## src/rtl/puf_pkg.sv

```systemverilog
// puf_pkg -- shared constants and helpers for the PUF response buffer.
//   WPE       : words per buffered entry (stat + eight auth words)
//   STAT_IDX  : word index of the status word
//   AUTH_BASE : word index of the first (most significant) auth word
//   ENTRY_W   : bits per entry, {stat, auth}
package puf_pkg;

  localparam int WORD_W    = 16;
  localparam int WPE       = 9;
  localparam int STAT_IDX  = 0;
  localparam int AUTH_BASE = 1;
  localparam int ENTRY_W   = 144;
  localparam int WSEL_W    = 4;

  localparam logic [WSEL_W-1:0] LAST_WSEL = 4'(WPE - 1);

  // Word idx of a packed {stat, auth} entry; word 0 is the top 16 bits.
  function automatic logic [WORD_W-1:0] entry_word(input logic [ENTRY_W-1:0] entry,
                                                   input int idx);
    return entry[ENTRY_W-1-idx*WORD_W -: WORD_W];
  endfunction

endpackage

```

## src/rtl/puf_resp_ptr.sv

```systemverilog
// puf_resp_ptr -- head/tail/count/word-select/flag bookkeeping for the
// response buffer.
//   clk, rst      : clock, asynchronous active-high reset
//   i_save        : capture request
//   i_rd          : pop one word from the head entry
//   i_clr         : synchronous flush (wins over save/rd)
//   i_done        : run-complete level, folded into a sticky flag
//   o_wr_en       : capture accepted this cycle, write entry at o_tail
//   o_head/o_tail : entry pointers
//   o_cnt, o_wsel : complete entries held, word index inside head entry
//   o_ovf, o_done : sticky flags
module puf_resp_ptr
  import puf_pkg::*;
#(
  parameter int DEPTH = 4,
  localparam int AW = (DEPTH > 1) ? $clog2(DEPTH) : 1,
  localparam int CW = AW + 1
) (
  input  logic              clk,
  input  logic              rst,
  input  logic              i_save,
  input  logic              i_rd,
  input  logic              i_clr,
  input  logic              i_done,
  output logic              o_wr_en,
  output logic [AW-1:0]     o_head,
  output logic [AW-1:0]     o_tail,
  output logic [CW-1:0]     o_cnt,
  output logic [WSEL_W-1:0] o_wsel,
  output logic              o_ovf,
  output logic              o_done
);

  logic [AW-1:0]     head_q, head_d;
  logic [AW-1:0]     tail_q, tail_d;
  logic [CW-1:0]     cnt_q, cnt_d;
  logic [WSEL_W-1:0] wsel_q, wsel_d;
  logic              ovf_q, ovf_d;
  logic              done_q, done_d;

  logic empty, full, rd_ok, pop, push, drop;

  always_comb begin
    empty = (cnt_q == '0);
    full  = (cnt_q == CW'(DEPTH));
    rd_ok = i_rd && !empty;
    pop   = rd_ok && (wsel_q == LAST_WSEL);
    // A final-word pop frees the head slot in the same cycle, so a full
    // buffer can still take the capture.
    push  = i_save && (!full || pop);
    drop  = i_save && !push;

    head_d = head_q;
    tail_d = tail_q;
    cnt_d  = cnt_q;
    wsel_d = wsel_q;
    ovf_d  = ovf_q;
    done_d = done_q;

    if (i_clr) begin
      head_d = '0;
      tail_d = '0;
      cnt_d  = '0;
      wsel_d = '0;
      ovf_d  = 1'b0;
      done_d = 1'b0;
    end else begin
      if (rd_ok) wsel_d = pop ? '0 : wsel_q + 1'b1;
      if (pop)   head_d = head_q + 1'b1;
      if (push)  tail_d = tail_q + 1'b1;
      cnt_d  = cnt_q + CW'(push) - CW'(pop);
      ovf_d  = ovf_q | drop;
      done_d = done_q | i_done;
    end
  end

  always_ff @(posedge clk or posedge rst) begin
    if (rst) begin
      head_q <= '0;
      tail_q <= '0;
      cnt_q  <= '0;
      wsel_q <= '0;
      ovf_q  <= 1'b0;
      done_q <= 1'b0;
    end else begin
      head_q <= head_d;
      tail_q <= tail_d;
      cnt_q  <= cnt_d;
      wsel_q <= wsel_d;
      ovf_q  <= ovf_d;
      done_q <= done_d;
    end
  end

  assign o_wr_en = push && !i_clr;
  assign o_head  = head_q;
  assign o_tail  = tail_q;
  assign o_cnt   = cnt_q;
  assign o_wsel  = wsel_q;
  assign o_ovf   = ovf_q;
  assign o_done  = done_q;

endmodule

```

## src/rtl/puf_resp_buf.sv

```systemverilog
// puf_resp_buf -- DEPTH-entry FIFO of PUF responses, each read out as nine
// 16-bit words (stat first, then auth from the most significant word).
//   clk, rst        : clock, asynchronous active-high reset
//   i_save          : capture strobe; i_auth/i_stat valid with it
//   i_done          : run-complete level (sticky in o_done)
//   i_rd            : pop one word from the head entry
//   i_clr           : flush, clears flags
//   o_rd_data       : current head word (combinational, 0 when empty)
//   o_rd_vld        : buffer not empty
//   o_cnt           : complete entries held
//   o_wsel          : word index within head entry
//   o_ovf, o_done   : sticky overflow / run-complete flags
module puf_resp_buf #(
  parameter int DEPTH = 4,
  parameter int WPE   = puf_pkg::WPE,
  localparam int AW = (DEPTH > 1) ? $clog2(DEPTH) : 1,
  localparam int CW = AW + 1
) (
  input  logic          clk,
  input  logic          rst,
  input  logic          i_save,
  input  logic [127:0]  i_auth,
  input  logic [15:0]   i_stat,
  input  logic          i_done,
  input  logic          i_rd,
  input  logic          i_clr,
  output logic [15:0]   o_rd_data,
  output logic          o_rd_vld,
  output logic [CW-1:0] o_cnt,
  output logic [3:0]    o_wsel,
  output logic          o_ovf,
  output logic          o_done
);

  localparam int EW = puf_pkg::ENTRY_W;

  logic          wr_en;
  logic [AW-1:0] head, tail;

  puf_resp_ptr #(.DEPTH(DEPTH)) u_ptr (
    .clk     (clk),
    .rst     (rst),
    .i_save  (i_save),
    .i_rd    (i_rd),
    .i_clr   (i_clr),
    .i_done  (i_done),
    .o_wr_en (wr_en),
    .o_head  (head),
    .o_tail  (tail),
    .o_cnt   (o_cnt),
    .o_wsel  (o_wsel),
    .o_ovf   (o_ovf),
    .o_done  (o_done)
  );

  // Entry storage is deliberately not reset; o_rd_vld masks stale data.
  logic [EW-1:0] mem_q [DEPTH];

  always_ff @(posedge clk) begin
    if (wr_en) mem_q[tail] <= {i_stat, i_auth};
  end

  // Word mux padded to 16 slots so any 4-bit o_wsel indexes in range.
  logic [EW-1:0] head_entry;
  logic [15:0]   head_words [16];

  assign head_entry = mem_q[head];

  for (genvar gi = 0; gi < 16; gi++) begin : g_word
    if (gi < WPE) begin : g_live
      assign head_words[gi] = puf_pkg::entry_word(head_entry, gi);
    end else begin : g_pad
      assign head_words[gi] = '0;
    end
  end

  assign o_rd_vld  = (o_cnt != '0);
  assign o_rd_data = o_rd_vld ? head_words[o_wsel] : 16'h0000;

endmodule

```

## config.mk

```make
export PLATFORM = ihp-sg13g2
export DESIGN_NAME = puf_resp_buf
export DESIGN_NICKNAME = d
export VERILOG_FILES = /design/src/rtl/puf_pkg.sv /design/src/rtl/puf_resp_ptr.sv /design/src/rtl/puf_resp_buf.sv
export SDC_FILE = /design/constraint.sdc
export NUM_CORES = 1
export LEC_CHECK = 0
export ABC_AREA = 1
export BUFFER_PORTS_ARGS = -buffer_cell sg13g2_buf_2
export CAP_MARGIN = 5
export CORE_UTILIZATION = 40
export CTS_CLUSTER_SIZE = 5
export DETAILED_ROUTE_END_ITERATION = 6
export PLACE_DENSITY = 0.55
export SYNTH_ARGS = -nofsm -noshare
export SYNTH_HDL_FRONTEND = slang
export SYNTH_SLANG_ARGS = --single-unit
```

## constraint.sdc

```tcl
create_clock -name clk -period 3.1 [get_ports clk]
set_clock_uncertainty 0.2 [all_clocks]
set_input_delay 0.62 -clock clk [delete_from_list [all_inputs] [get_ports clk]]
set_output_delay 0.62 -clock clk [all_outputs]
set_load 0.05 [all_outputs]
```

After elaboration in Yosys (flattened, before gate mapping)
Memories as Yosys holds them, arrays and structs flattened.
Cells that the tools add are included.
{"block": "classes", "n_eq_ne": 2, "n_mux": 16, "n_lt_le_gt_ge": 1, "addsub": 5, "bitwise": 3, "n_reduce_logical": 15}
{"op": "$bmux 16 s4", "n": 1}
{"op": "$mux 16", "n": 3}
{"op": "$mux 4", "n": 3}
{"op": "$mux 2", "n": 4}
{"op": "$reduce_bool 2->1", "n": 3}
{"op": "$ge 5x5->1 const B", "n": 1}
{"op": "$logic_and 1x1->1", "n": 5}
{"op": "$not 4->5", "n": 1}
{"op": "$add 2x1->2 const B", "n": 2}
{"op": "$add 4x1->4 const B", "n": 1}
{"op": "$eq 4x4->1 const B", "n": 1}
{"op": "$logic_not 1->1", "n": 4}
{"op": "$mux 1", "n": 4}
{"op": "$add 3x1->3", "n": 1}
{"op": "$eq 3x3->1 const B", "n": 1}
{"op": "$logic_not 3->1", "n": 1}
{"op": "$mux 3", "n": 1}
{"op": "$reduce_bool 3->1", "n": 1}
{"op": "$sub 3x1->3", "n": 1}
{"op": "$or 1x1->1", "n": 2}
{"op": "$logic_or 1x1->1", "n": 1}
{"block": "word_totals", "memories": 1, "inputBits": 150, "register_bits": 13, "output_inout_bits": 26, "mem_bits_rw": 576, "word_cells": 49}
{"name": "mem_q", "depth": 4, "word_bits": 144, "rd": 1, "rd_ports_with_merged_regs": 0, "wr": 1, "line": "puf_resp_buf.sv:57", "source": "logic [EW-1:0] mem_q [DEPTH];"}

Depth between registers and ports, before layout
Gate-level depths: netlist of the first run.
{"block": "logic_depth", "depth_word": 10, "depth_mapped": 14, "ltp_nobuf": 11}

Cells and area by module
A second synthesis of the first run with hierarchy kept.
{"block": "hier_totals", "hier_cells": 3503, "area_unflattened_um2": 54005.6}
{"module": "puf_resp_buf", "area_per_inst_um2": 52762.8, "n_inst": 1, "seq_area_each_um2": 28217.5, "cells_each": 3422}
{"module": "puf_resp_ptr", "area_per_inst_um2": 1242.9, "n_inst": 1, "seq_area_each_um2": 636.9, "cells_each": 81}

Least setup slack after synthesis of the first run
OpenSTA, ideal clock, no wires.
{"block": "synth_path", "path_kind": "flip-flop to output port", "start": "register u_ptr.wsel_q[1] (netlist: u_ptr.o_wsel[1])", "end": "output o_rd_data[11]", "required_time_ps": 2280, "arrival_time_ps": 1506, "stages_incl_launch_ff": 12, "path_buffers": 3, "slack_ps": 774, "cell_sequence": "dfrbpq_1 buf_4 inv_1 nor2_1 buf_1 inv_1 buf_1 a21oi_1 nor2_1 nand2_1 nand3_1 a21oi_1"}
{"block": "synth_between", "elab_chain_cells": 5}
{"item": "from (decl)", "line": "puf_resp_ptr.sv:37", "source": "logic [WSEL_W-1:0] wsel_q, wsel_d;"}
{"item": "from (signal assigned)", "line": "puf_resp_ptr.sv:89", "source": "wsel_q <= wsel_d;"}
{"item": "$not 4->5 (not written as such)", "line": "puf_resp_buf.sv:78", "source": "assign o_rd_data = o_rd_vld ? head_words[o_wsel] : 16'h0000;"}
{"item": "$bmux 16 s4", "line": "puf_resp_buf.sv:78"}
{"item": "$mux 16 (not written as such) (2 in series)", "line": "puf_resp_buf.sv:78"}
{"item": "$mux 16", "line": "puf_resp_buf.sv:78"}
{"item": "to (decl)", "line": "puf_resp_buf.sv:27", "source": "output logic [15:0] o_rd_data,"}
No other way between the ends. The select of a mux whose other input is x is not followed.

Worst setup path in the final report of the first run
{"block": "layout_path", "start": "register u_ptr.head_q[0] (netlist: u_ptr.o_head[0])", "end": "output o_rd_data[2]"}
{"block": "layout_between", "elab_chain_cells": 5}
{"item": "from (decl)", "line": "puf_resp_ptr.sv:34", "source": "logic [AW-1:0] head_q, head_d;"}
{"item": "from (signal assigned)", "line": "puf_resp_ptr.sv:79", "source": "head_q <= '0;"}
{"item": "from (signal assigned)", "line": "puf_resp_ptr.sv:86", "source": "head_q <= head_d;"}
{"item": "$mem_v2 4x144"}
{"item": "$bmux 16 s4", "line": "puf_resp_buf.sv:78"}
{"item": "$mux 16 (not written as such) (2 in series)", "line": "puf_resp_buf.sv:78"}
{"item": "$mux 16", "line": "puf_resp_buf.sv:78"}
No other way between the ends. The select of a mux whose other input is x is not followed.

==> results of run 1 <==
[logic make-up after synthesis]
kind of cell / count (synthesis)
xor gates and xnor gates: 3
other: 1
DFF: 589
and+or+nand+nor: 1552
buffers and inverters: 504
AOI/OAI and AO/OA: 815
[synth_stat cells]
cell,count
nand2_2,3
and2_1,1
a21oi_1,143
a21o_1,16
dfrbpq_1,589
a221oi_1,1
nor3_1,4
nor2b_1,13
buf_8,12
buf_2,57
inv_1,245
buf_4,99
nand3b_1,49
nor4_1,2
nor2_2,3
xnor2_1,2
nand4_1,2
nor3_2,1
o21ai_1,655
nand2b_1,243
xor2_1,1
nand2_1,870
tiehi,1
nand3_1,206
inv_4,1
nor2_1,154
inv_2,1
buf_1,88
buf_16,1
nand2b_2,1
[power breakdown]
part / internal, mW / switching, mW
logic: 1.45 / 1.74
clock network: 8.28 / 3.12
registers: 13.6 / 0.833
total: 23.4 / 5.69
[stage by stage]
stage / setup WS, ns / util [%] / hold WS [ns] / area (um2) / cells
global placement: 0.2951 / 45.28 / 0.07509 / 59160 / 4362
CTS: 0.002383 / 51.49 / 0.08453 / 67270 / 4540
finish: 0.1820 / 51.81 / 0.08203 / 67690 / 4546
floorplan: 0.7744 / - / 0.06493 / 57240 / 4039
global route: -0.009363 / 51.81 / 0.09175 / 67690 / 4546
detailed placement: 0.2683 / 45.28 / 0.07763 / 59160 / 4362
[layout make-up]
type | count | area [um2]
clock buffer | 177 | 8029
inverter | 247 | 1361
fill | 7556 | 62970
clock inverter | 1 | 5.443
multi-input combinational | 2370 | 20090
sequential | 589 | 28860
timing repair buffer | 586 | 5160
tie | 576 | 4180
[metal layers]
layer / share of wire [%] / vias up
Metal1: - / 13284
Metal2: 48 / 11011
Metal3: 50 / 266
Metal4: 1.6 / 3
Metal5: 0.0099 / -
[sequential cells by signal, indices dropped and copies added (netlist names)]
signal and count:
u_ptr.o_ovf 1, u_ptr.o_wsel 4, u_ptr.o_head 2, u_ptr.o_cnt 3, u_ptr.o_tail 2, u_ptr.o_done 1, mem_q 576
[critical path, delay by kind of cell, from the launching register on]
kind	cells	cell delay, ns
AO/OA/AOI/OAI	3	0.23
flip-flops	1	0.22
buffers and inverters	6	0.75
AND/OR/NAND/NOR	5	0.48
[timing repair]
| item | CTS | global route |
|---|---|---|
| pin swaps | 6 | 14 |
| setup buffers | 0 | 6 |
| gates resized for setup | 27 | 89 |
| endpoints found under the setup margin | 16 | 16 |
[worst max path at each step]
| stage | startpoint | slack, ns | end |
|---|---|---|---|
| after floorplan | u_ptr.o_wsel[1] | 0.77 | o_rd_data[11] |
| after global placement | u_ptr.o_head[0] | 0.30 | o_rd_data[8] |
| after detailed placement | u_ptr.o_head[1] | 0.27 | o_rd_data[2] |
| after CTS | u_ptr.o_head[0] | 0.002 | o_rd_data[12] |
| after global routing | u_ptr.o_wsel[0] | -0.009 | o_rd_data[4] |
| final | u_ptr.o_head[0] | 0.18 | o_rd_data[2] |
==> summary.md, run 1 <==
| Metric | Value |
|---|---|
| Vias in the first global route | 25421 |
| Worst min-delay path startpoint | mem_q[1][88] |
| Hold WC Path Type | register to register |
| Setup CP Type | register to output port |
| Drt total wl | 121200 um |
| Worst-margin pin slew | 0.5096 ns |
| First-pass GRT wire length | 180400 um |
| Fmax | 342.7 MHz |
| Antenna diode count | 0 |
| Flops & latches, synth | 589 |
| Commonest non-fill, non-tap cells in the layout | nand2_1, o21ai_1, dfrbpq_1, tiehi, buf_1 |
| Port Buffers | 175 |
| Die ar. | 0.1594 mm2 |
| Setup TNS Final | 0 ns |
| R2R Path Start | u_ptr.o_wsel[2] |
| Antenna violations before repair | 0 |
| Grt Metal4 use | 0% |
| Cell area power density | 429.5 mW/mm2 |
| CTS tree | done |
| Clk buf depth | 4 |
| Worst R2R Setup Slack | 0.63 ns |
| Die span in x | 399.2 um |
| Nets | 4687 |
| Crit path max fanout | 8 |
| Clock transition at the registers of the reported paths | 0.02 ns |
| Largest family of logic cells by synthesized area | simple AND/OR/NAND/NOR gates |
| Root Buffer | buf_16 |
| CP endpoint kind | output port |
| TritonCTS buffer count | 167 |
| Routed wl Metal4 | 1973 um |
| Slowest Stage Delay on Critical Path | 0.22 ns |
| Seq/Total Area, Yosys | 54.37% |
| CP Data Arrival Time | 2.10 ns |
| Drt drc | 0 |
| Cts hold-fix bufs | 0 |
| Critical path's slowest cell | dfrbpq_2 |
| Yosys top cell area share | 54.37% |
| WL/cell | 26.65 um |
| Area of the core | 0.1307 mm2 |
| Area growth, synth to finish | 27.55% |
| Status | finished, violations left |
| Peak supply drop | 14.29 mV |
| Hold depth | 2 |
| Compound-Gate Fraction of Synth Area | 14.05% |
| Most used cell, CP | nand2_1 |
| DRT iter0 DRCs | 972 |
| Max-fanout violation count | 1 |
| H-tree Lvls | 5 |
| N_taps | 0 |
| Failing checks | fanout limit |
| TritonRoute pass-1 iters | 5 |
| Share of layout cells above drive strength 1 | 11.59% |
| Critical Path RT | 2.28 ns |
| Largest cells by area after synthesis | dfrbpq_1, nand2_1, o21ai_1 |
| Largest net degree at the start of global routing | 17 |
| Worst setup SP type | register |
| Metal2 Use GR | 21.45% |
| Clock Latency Late Sink | 0.40 ns |
| Synth area leader | dfrbpq_1 |
| Synth warn | 1 |
| RSZ-0062 raised after global routing | yes |
| Hold worst-path end | mem_q[1][88] |
| FP Rows | 95 |
| Final ANT Viol Nets | 0 |
| Max-cap check violation count | 0 |
| Routed wl Metal3 | 60440 um |
| Initial Utilization | 40.62% |
| Metal2 wire length | 58740 um |
| Total number of vias | 24564 |
| Final worst-path cycle share | 94.13% |
| Dpl hpwl | 93930 um |
| Average cell area after synthesis | 15.32 um2 |
| Tmin final | 2.918 ns |
| Simple-gate share of the synthesized area | 23.42% |
| Total GRT Usage | 9.792% |
| Cell Area, Synth | 0.05307 mm2 |
| Routed vias/inst | 5.403 |
| # setup viols final | 0 |
| GRT Metal3 Usage | 17.92% |
| Leakage | 4344 nW |
| Mux share of post-synthesis cell area | 0% |
| Count of final hold-check violations | 0 |
| Crit Reg-Reg Endpoint | mem_q[0][120] |
| Die height | 399.2 um |
| Top Usage Layer GRT | Metal2 |
| Max-slew violations | 0 |
| I/O pin cnt | 176 |
| CP Cell Sequence | buf_8, buf_8, buf_2, buf_1, buf_2, a21oi_1, o21ai_1, nand3_1, nand2_1, nor2_1, nand2_1, nand2_1, a21oi_1, buf_4 |
| Xor/xnor cell area share of the yosys netlist | 0.08206% |
| CTS Sinks | 589 |
| Synth Instances | 3464 |
| Commonest non-fill, non-tap cell in the layout | nand2_1 |
| Reg2reg path depth | 12 |
| Cell variety after synth | 30 |
| GR Overflow Total | 0 |
| Total Power | 29.07 mW |
| Relative slew slack | 79.68% |
| Gp weighted congestion | 0.4717 |
(Power assumes the default switching activity.)
==> inputs of run 2 (changes only) <==
- REMOVE_ABC_BUFFERS: not set -> 1
- SETUP_SLACK_MARGIN: not set -> 0.15
- SYNTH_HIERARCHICAL: not set -> 1
==> run 2 against run 1 <==
  * The run still ends with fanout limit unresolved
  * Cell area rose by 0.12%
  * Sequential share of layout area about the same
  * Flip-flop and latch count is the same
  * Clock power barely moved
  * Total power shrank 1.2%
  * Combinational power about the same
  * Largest cell class unchanged
==> summary.md, run 2 <==
| Metric | Value |
|---|---|
| Status | finished, violations left |
| Failing checks | fanout limit |
| Commonest non-fill, non-tap cells in the layout | nand2_1, o21ai_1, dfrbpq_1, tiehi, nand3_1 |
| Clock transition at the registers of the reported paths | 0.02 ns |
| Final worst slack | 0.3507 ns |
| Cell area power density | 423.9 mW/mm2 |
| Routed vias/inst | 5.337 |
| Hold depth | 2 |
| Antenna violations before repair | 0 |
| CP delay by family, top | buffers and inverters |
| Gp weighted congestion | 0.4836 |
| Vias in the first global route | 25441 |
| Area of the core | 0.1331 mm2 |
| GR Overflow Total | 0 |
| Reg2reg path depth | 12 |
| Die span in x | 402.4 um |
| Cell variety after synth | 32 |
| Final ANT Viol Nets | 0 |
| Relative slew slack | 81.96% |
| Max-slew violations | 0 |
| DRT iter0 DRCs | 859 |
| Worst min-delay path startpoint | mem_q[2][111] |
| Cell Area, Synth | 0.05401 mm2 |
| Most used DFF post-synth | dfrbpq_1 |
| Flops & latches, synth | 589 |
| Total Power | 28.73 mW |
| RSZ-0062 raised after global routing | yes |
| DP Worst Slack | 0.3192 ns |
| Drt drc | 0 |
| Critical path's slowest cell | dfrbpq_2 |
| Max-cap check violation count | 0 |
| Synth warn | 4 |
| Nets | 4726 |
| Die height | 402.4 um |
| First-pass GRT wire length | 175100 um |
| Area growth, synth to finish | 25.49% |
| Hold slack | 0.08229 ns |
| Max-fanout violation count | 1 |
| Tmin final | 2.749 ns |
| Synth area leader | dfrbpq_1 |
| Most frequent cell after synthesis | nand2_1 |
| Final worst-path cycle share | 88.69% |
| Count of final hold-check violations | 0 |
| Routed wl Metal3 | 54240 um |
| Synth top cells by count | nand2_1, o21ai_1, dfrbpq_1 |
| FP Rows | 96 |
| CP endpoint kind | output port |
| Port Buffers | 175 |
| Largest net degree at the start of global routing | 17 |
| # setup viols final | 0 |
| Slowest Stage Delay on Critical Path | 0.28 ns |
| Root Buffer | buf_16 |
| Routed wl Metal4 | 1281 um |
| Leakage | 4493 nW |
| Dpl hpwl | 87990 um |
| I/O pin cnt | 176 |
| CP Data Arrival Time | 1.93 ns |
| Max reg flops | 576 |
| Die ar. | 0.1620 mm2 |
| Crit path max fanout | 8 |
| Critical Path RT | 2.28 ns |
| Commonest non-fill, non-tap cell in the layout | nand2_1 |
| CTS tree | done |
| Worst-margin pin slew | 0.4524 ns |
| Total number of vias | 24471 |
| Worst setup SP type | register |
| Crit Reg-Reg Endpoint | mem_q[2][65] |
| Drt total wl | 115900 um |
| Hold worst-path end | mem_q[2][111] |
| Total GRT Usage | 9.182% |
| Setup TNS Final | 0 ns |
| Antenna diode count | 0 |
| R2R Path Start | u_ptr/o_wsel[2] |
| Top reg by flops | mem_q |
| Synth Instances | 3503 |
| Average cell area after synthesis | 15.42 um2 |
| Crit path depth | 10 |
| H-tree Lvls | 5 |
| WL/cell | 25.29 um |
| N_taps | 0 |
| TritonRoute pass-1 iters | 4 |
| CP Cell Sequence | buf_4, buf_1, buf_2, nand3_1, nand3_1, nand3_1, nand2_1, nand3_1, a21oi_2, buf_4 |
| CP bufs+invs | 4 |
| Worst R2R Setup Slack | 0.70 ns |
| Clock Latency Late Sink | 0.39 ns |
| Fillers | 7761 |
| Cell area after layout | 0.06777 mm2 |
| Fmax | 363.7 MHz |
| Largest cells by area after synthesis | dfrbpq_1, nand2_1, o21ai_1 |
| Initial Utilization | 40.58% |
| Most used cell, CP | nand3_1 |
| TritonCTS buffer count | 167 |
| Setup CP Type | register to output port |
| Share of layout cells above drive strength 1 | 11.21% |
| Yosys top cell area share | 53.43% |
| Hold WC Path Type | register to register |
| Peak supply drop | 13.91 mV |
| Cell Area, Placed | 0.05936 mm2 |
| Seq/Total Area, Yosys | 53.43% |
| CTS Sinks | 589 |
| Clk buf depth | 4 |
| Metal2 wire length | 60420 um |
-- run 2: cell types whose count changed after synthesis, moves of 10 or more --
cell      delta
a21oi_1     -33
inv_1       +49
buf_1       -57
nand2b_1    +42
nand3_1    +130
buf_2       +35
o21ai_1     -39
buf_8       +33
nor2_1      -86
buf_4       -19
a21oi_2     +10
nand3b_1    -25
-- run 2: area by class of cell --
type,count,area [um2],area share [%]
clock inverters,1,5.443,0.008032
repair buffers,581,4986,7.357
clock buffers,177,8029,11.85
multi-input cells,2361,20040,29.57
flip-flops and latches,589,28860,42.59
inverters,300,1673,2.468
tie cells,576,4180,6.169
-- run 2: how the worst max path moves through the flow --
stage	startpoint	to
floorplan	u_ptr/o_wsel[0]	mem_q[1][0]
global placement	u_ptr/o_wsel[0]	o_rd_data[15]
detailed placement	u_ptr/o_wsel[0]	o_rd_data[15]
CTS	u_ptr/o_head[0]	o_rd_data[15]
global route	u_ptr/o_wsel[0]	o_rd_data[15]
finish	u_ptr/o_wsel[0]	o_rd_data[7]
-- run 2: layer usage --
metal | vias to the layer above | GRT usage [%] | share of wire (%)
Metal5 | - | 0 | 0
Metal1 | 13373 | - | -
Metal3 | 202 | 15.99 | 47
Metal4 | 0 | 0.01805 | 1.1
Metal2 | 10896 | 21.10 | 52
-- run 2: report_power, final --
part / switching [mW] / total [mW] / internal (mW)
clock: 3.09 / 11.4 / 8.28
sequential: 0.747 / 14.2 / 13.4
combinational: 1.74 / 3.20 / 1.46
-- run 2: worst min-delay path: stages (launching register included) --
cell and delay [ns]:
dfrbpq_1 0.17, nand2_1 0.04, o21ai_1 0.04
-- run 2: metrics by stage --
step / std cells / utilization, %
after floorplan: 3826 / -
after global placement: 4399 / 44.61
after detailed placement: 4399 / 44.61
after CTS: 4577 / 50.71
after global routing: 4585 / 50.93
final: 4585 / 50.93
-- run 2: timing repair --
item | 4_1_cts | 5_1_grt
pin swaps | 1 | 6
hold buffers | 0 | 0
resized for setup | 35 | 64
gates cloned | 0 | 0
endpoints found under the hold margin | 0 | 0
setup endpoints to repair | 16 | 16
setup buffers | 0 | 8
-- run 2: cell families after synthesis --
kind of cell,count (synthesis),share of synthesized area [%]
other cells,1,0.01344
compound gates,753,12.87
flops,589,53.43
xor+xnor,4,0.1075
buf+inv,552,9.504
simple gates,1604,24.08
==> inputs of run 3 (changes only) <==
- CORE_UTILIZATION: 40 -> 60
- CTS_CLUSTER_SIZE: 5 -> not set
- PLACE_DENSITY: 0.55 -> 0.79
==> run 3 against run 2 <==
  * The run still ends with fanout limit unresolved
  * Global-route usage grew 3.3 points
  * Clock power shrank 40%
  * Non-clock buffer count grew 9
  * Die area shrank 31%
  * Maximum frequency shrank 1.3%
  * Count of clock-buffer cells in the layout shrank 79
  * First-iteration DRC count grew 46%
  * Sequential share of layout area grew 2.5 points
  * Largest power group unchanged
==> summary.md, run 3 (same netlist as run 2, synthesis figures left out) <==
| Metric | Value |
|---|---|
| Final worst-path cycle share | 89.83% |
| Hold WC Path Type | register to register |
| Status | finished, violations left |
| Metal2 wire length | 56910 um |
| Critical Path RT | 2.28 ns |
| CTS Sinks | 589 |
| Fmax | 359.1 MHz |
| Tmin final | 2.785 ns |
| Die span in x | 335.0 um |
| Clk buf depth | 3 |
| Leakage | 1896 nW |
| DP Worst Slack | 0.3746 ns |
| CP bufs+invs | 5 |
| Setup TNS Final | 0 ns |
| DRT iter0 DRCs | 1257 |
| WL/cell | 23.93 um |
| CP Data Arrival Time | 1.96 ns |
| Cell area power density | 378.2 mW/mm2 |
| Die ar. | 0.1122 mm2 |
| Die height | 335.0 um |
| Root Buffer | buf_16 |
| TritonRoute pass-1 iters | 5 |
| Nets | 4659 |
| Largest net degree at the start of global routing | 17 |
| CP Cell Sequence | buf_8, buf_1, buf_2, buf_2, nand2_1, nand3_1, nand3_1, nand2_1, nor2_1, nand2_1, nand3_1, a21oi_2, buf_2 |
| Worst-margin pin slew | 0.4757 ns |
| Relative slew slack | 81.03% |
| Antenna diode count | 0 |
| Commonest non-fill, non-tap cells in the layout | nand2_1, o21ai_1, dfrbpq_1, tiehi, nand3_1 |
| CP endpoint kind | output port |
| Slowest Stage Delay on Critical Path | 0.23 ns |
| Critical path's slowest cell | dfrbpq_2 |
| Total number of vias | 25037 |
| Max-fanout violation count | 1 |
| Drt drc | 0 |
| Routed vias/inst | 5.547 |
| Gp weighted congestion | 0.4893 |
| Setup CP Type | register to output port |
| Final ANT Viol Nets | 0 |
| Peak supply drop | 22.65 mV |
| Post-layout util | 72.53% |
| GR Overflow Total | 0 |
| Clock transition at the registers of the reported paths | 0.02 ns |
| CTS tree | done |
| Multi-input logic area | 0.02001 mm2 |
| Antenna violations before repair | 0 |
| Drt total wl | 108000 um |
| Fillers | 4106 |
| CP delay by family, top | buffers and inverters |
| Routed wl Metal3 | 47240 um |
| Top reg by flops | mem_q |
| Clock Latency Late Sink | 0.33 ns |
| Failing checks | fanout limit |
| Area of the core | 0.08831 mm2 |
| Vias in the first global route | 25040 |
| Area growth, synth to finish | 18.60% |
| Total GRT Usage | 12.46% |
| Cts hold-fix bufs | 0 |
| Sequential cell area | 0.02886 mm2 |
| Crit path max fanout | 8 |
| I/O pin cnt | 176 |
| Max reg flops | 576 |
| Final worst slack | 0.3153 ns |
| Routed wl Metal4 | 3851 um |
| TritonCTS buffer count | 91 |
| Initial Utilization | 61.15% |
| Worst setup SP type | register |
| Port Buffers | 175 |
| H-tree Lvls | 4 |
| First-pass GRT wire length | 167400 um |
| RSZ-0062 raised after global routing | yes |
| Total Power | 24.22 mW |
| Max-cap check violation count | 0 |
| Commonest non-fill, non-tap cell in the layout | nand2_1 |
| N_taps | 0 |
| Max-slew violations | 0 |
| FP Rows | 78 |
| Dpl hpwl | 81550 um |
| # setup viols final | 0 |
| Count of final hold-check violations | 0 |
| Share of layout cells above drive strength 1 | 8.706% |
-- run 3: cell count changes in the layout (fill, tap and decap cells not counted), sizes merged --
cell  before  now
buf      758  688
inv      301  300
-- run 3: final timing paths --
path	from	to	slack [ns]	cells past startpoint
min in group asynchronous	rst	u_ptr/o_ovf	0.41	2
worst max register to register	u_ptr/o_wsel[0]	mem_q[1][65]	0.64	11
worst max-delay path	u_ptr/o_head[0]	o_rd_data[11]	0.32	13
worst min register to register	mem_q[2][63]	mem_q[2][63]	0.08	2
worst min-delay path	mem_q[2][63]	mem_q[2][63]	0.08	2
max in group asynchronous	rst	u_ptr/o_wsel[1]	1.95	3
-- run 3: worst register-to-register path, stage delays in order (launching register included) --
cell	delay, ns
dfrbpq_2	0.23
buf_2	0.17
nor2_2	0.09
nand3_1	0.13
nor2_2	0.17
o21ai_1	0.12
nor2_1	0.11
nand3_1	0.39
buf_4	0.22
buf_1	0.19
buf_1	0.18
o21ai_1	0.12
-- run 3: per-stage QoR --
| stage | cells | area [um2] | hold slack, ns |
|---|---|---|---|
| 3_3_place_gp | 4410 | 59420 | 0.07440 |
| 3_5_place_dp | 4410 | 59420 | 0.07895 |
| 4_1_cts | 4511 | 63880 | 0.08686 |
| 5_1_grt | 4514 | 64050 | 0.09557 |
| 2_1_floorplan | 3826 | 54720 | 0.06568 |
| 6_report | 4514 | 64050 | 0.08380 |
-- run 3: area by class of cell --
cell class              count  area share (%)
multi-input cells        2361           31.24
flip-flops and latches    589           45.06
inverters                 300           2.606
clock buffers              98           6.907
repair buffers            590           7.657
tie cells                 576           6.527
-- run 3: repair_timing --
item / 4_1_cts / 5_1_grt
resized for setup: 7 / 46
setup endpoints to repair: 15 / 16
setup buffers: 3 / 3
pin swaps: 1 / 3
-- run 3: where the power goes --
part	switching, mW	internal, mW
sequential	0.764	13.4
clock	2.28	4.56
combinational	1.78	1.44
-- run 3: metal layers --
metal / GRT usage [%] / up-vias / part of all wire [%]
Metal3: 19.98 / 551 / 44
Metal1: - / 13228 / -
Metal5: 0 / - / 0.027
Metal2: 30.54 / 11254 / 53
Metal4: 0.2865 / 4 / 3.6
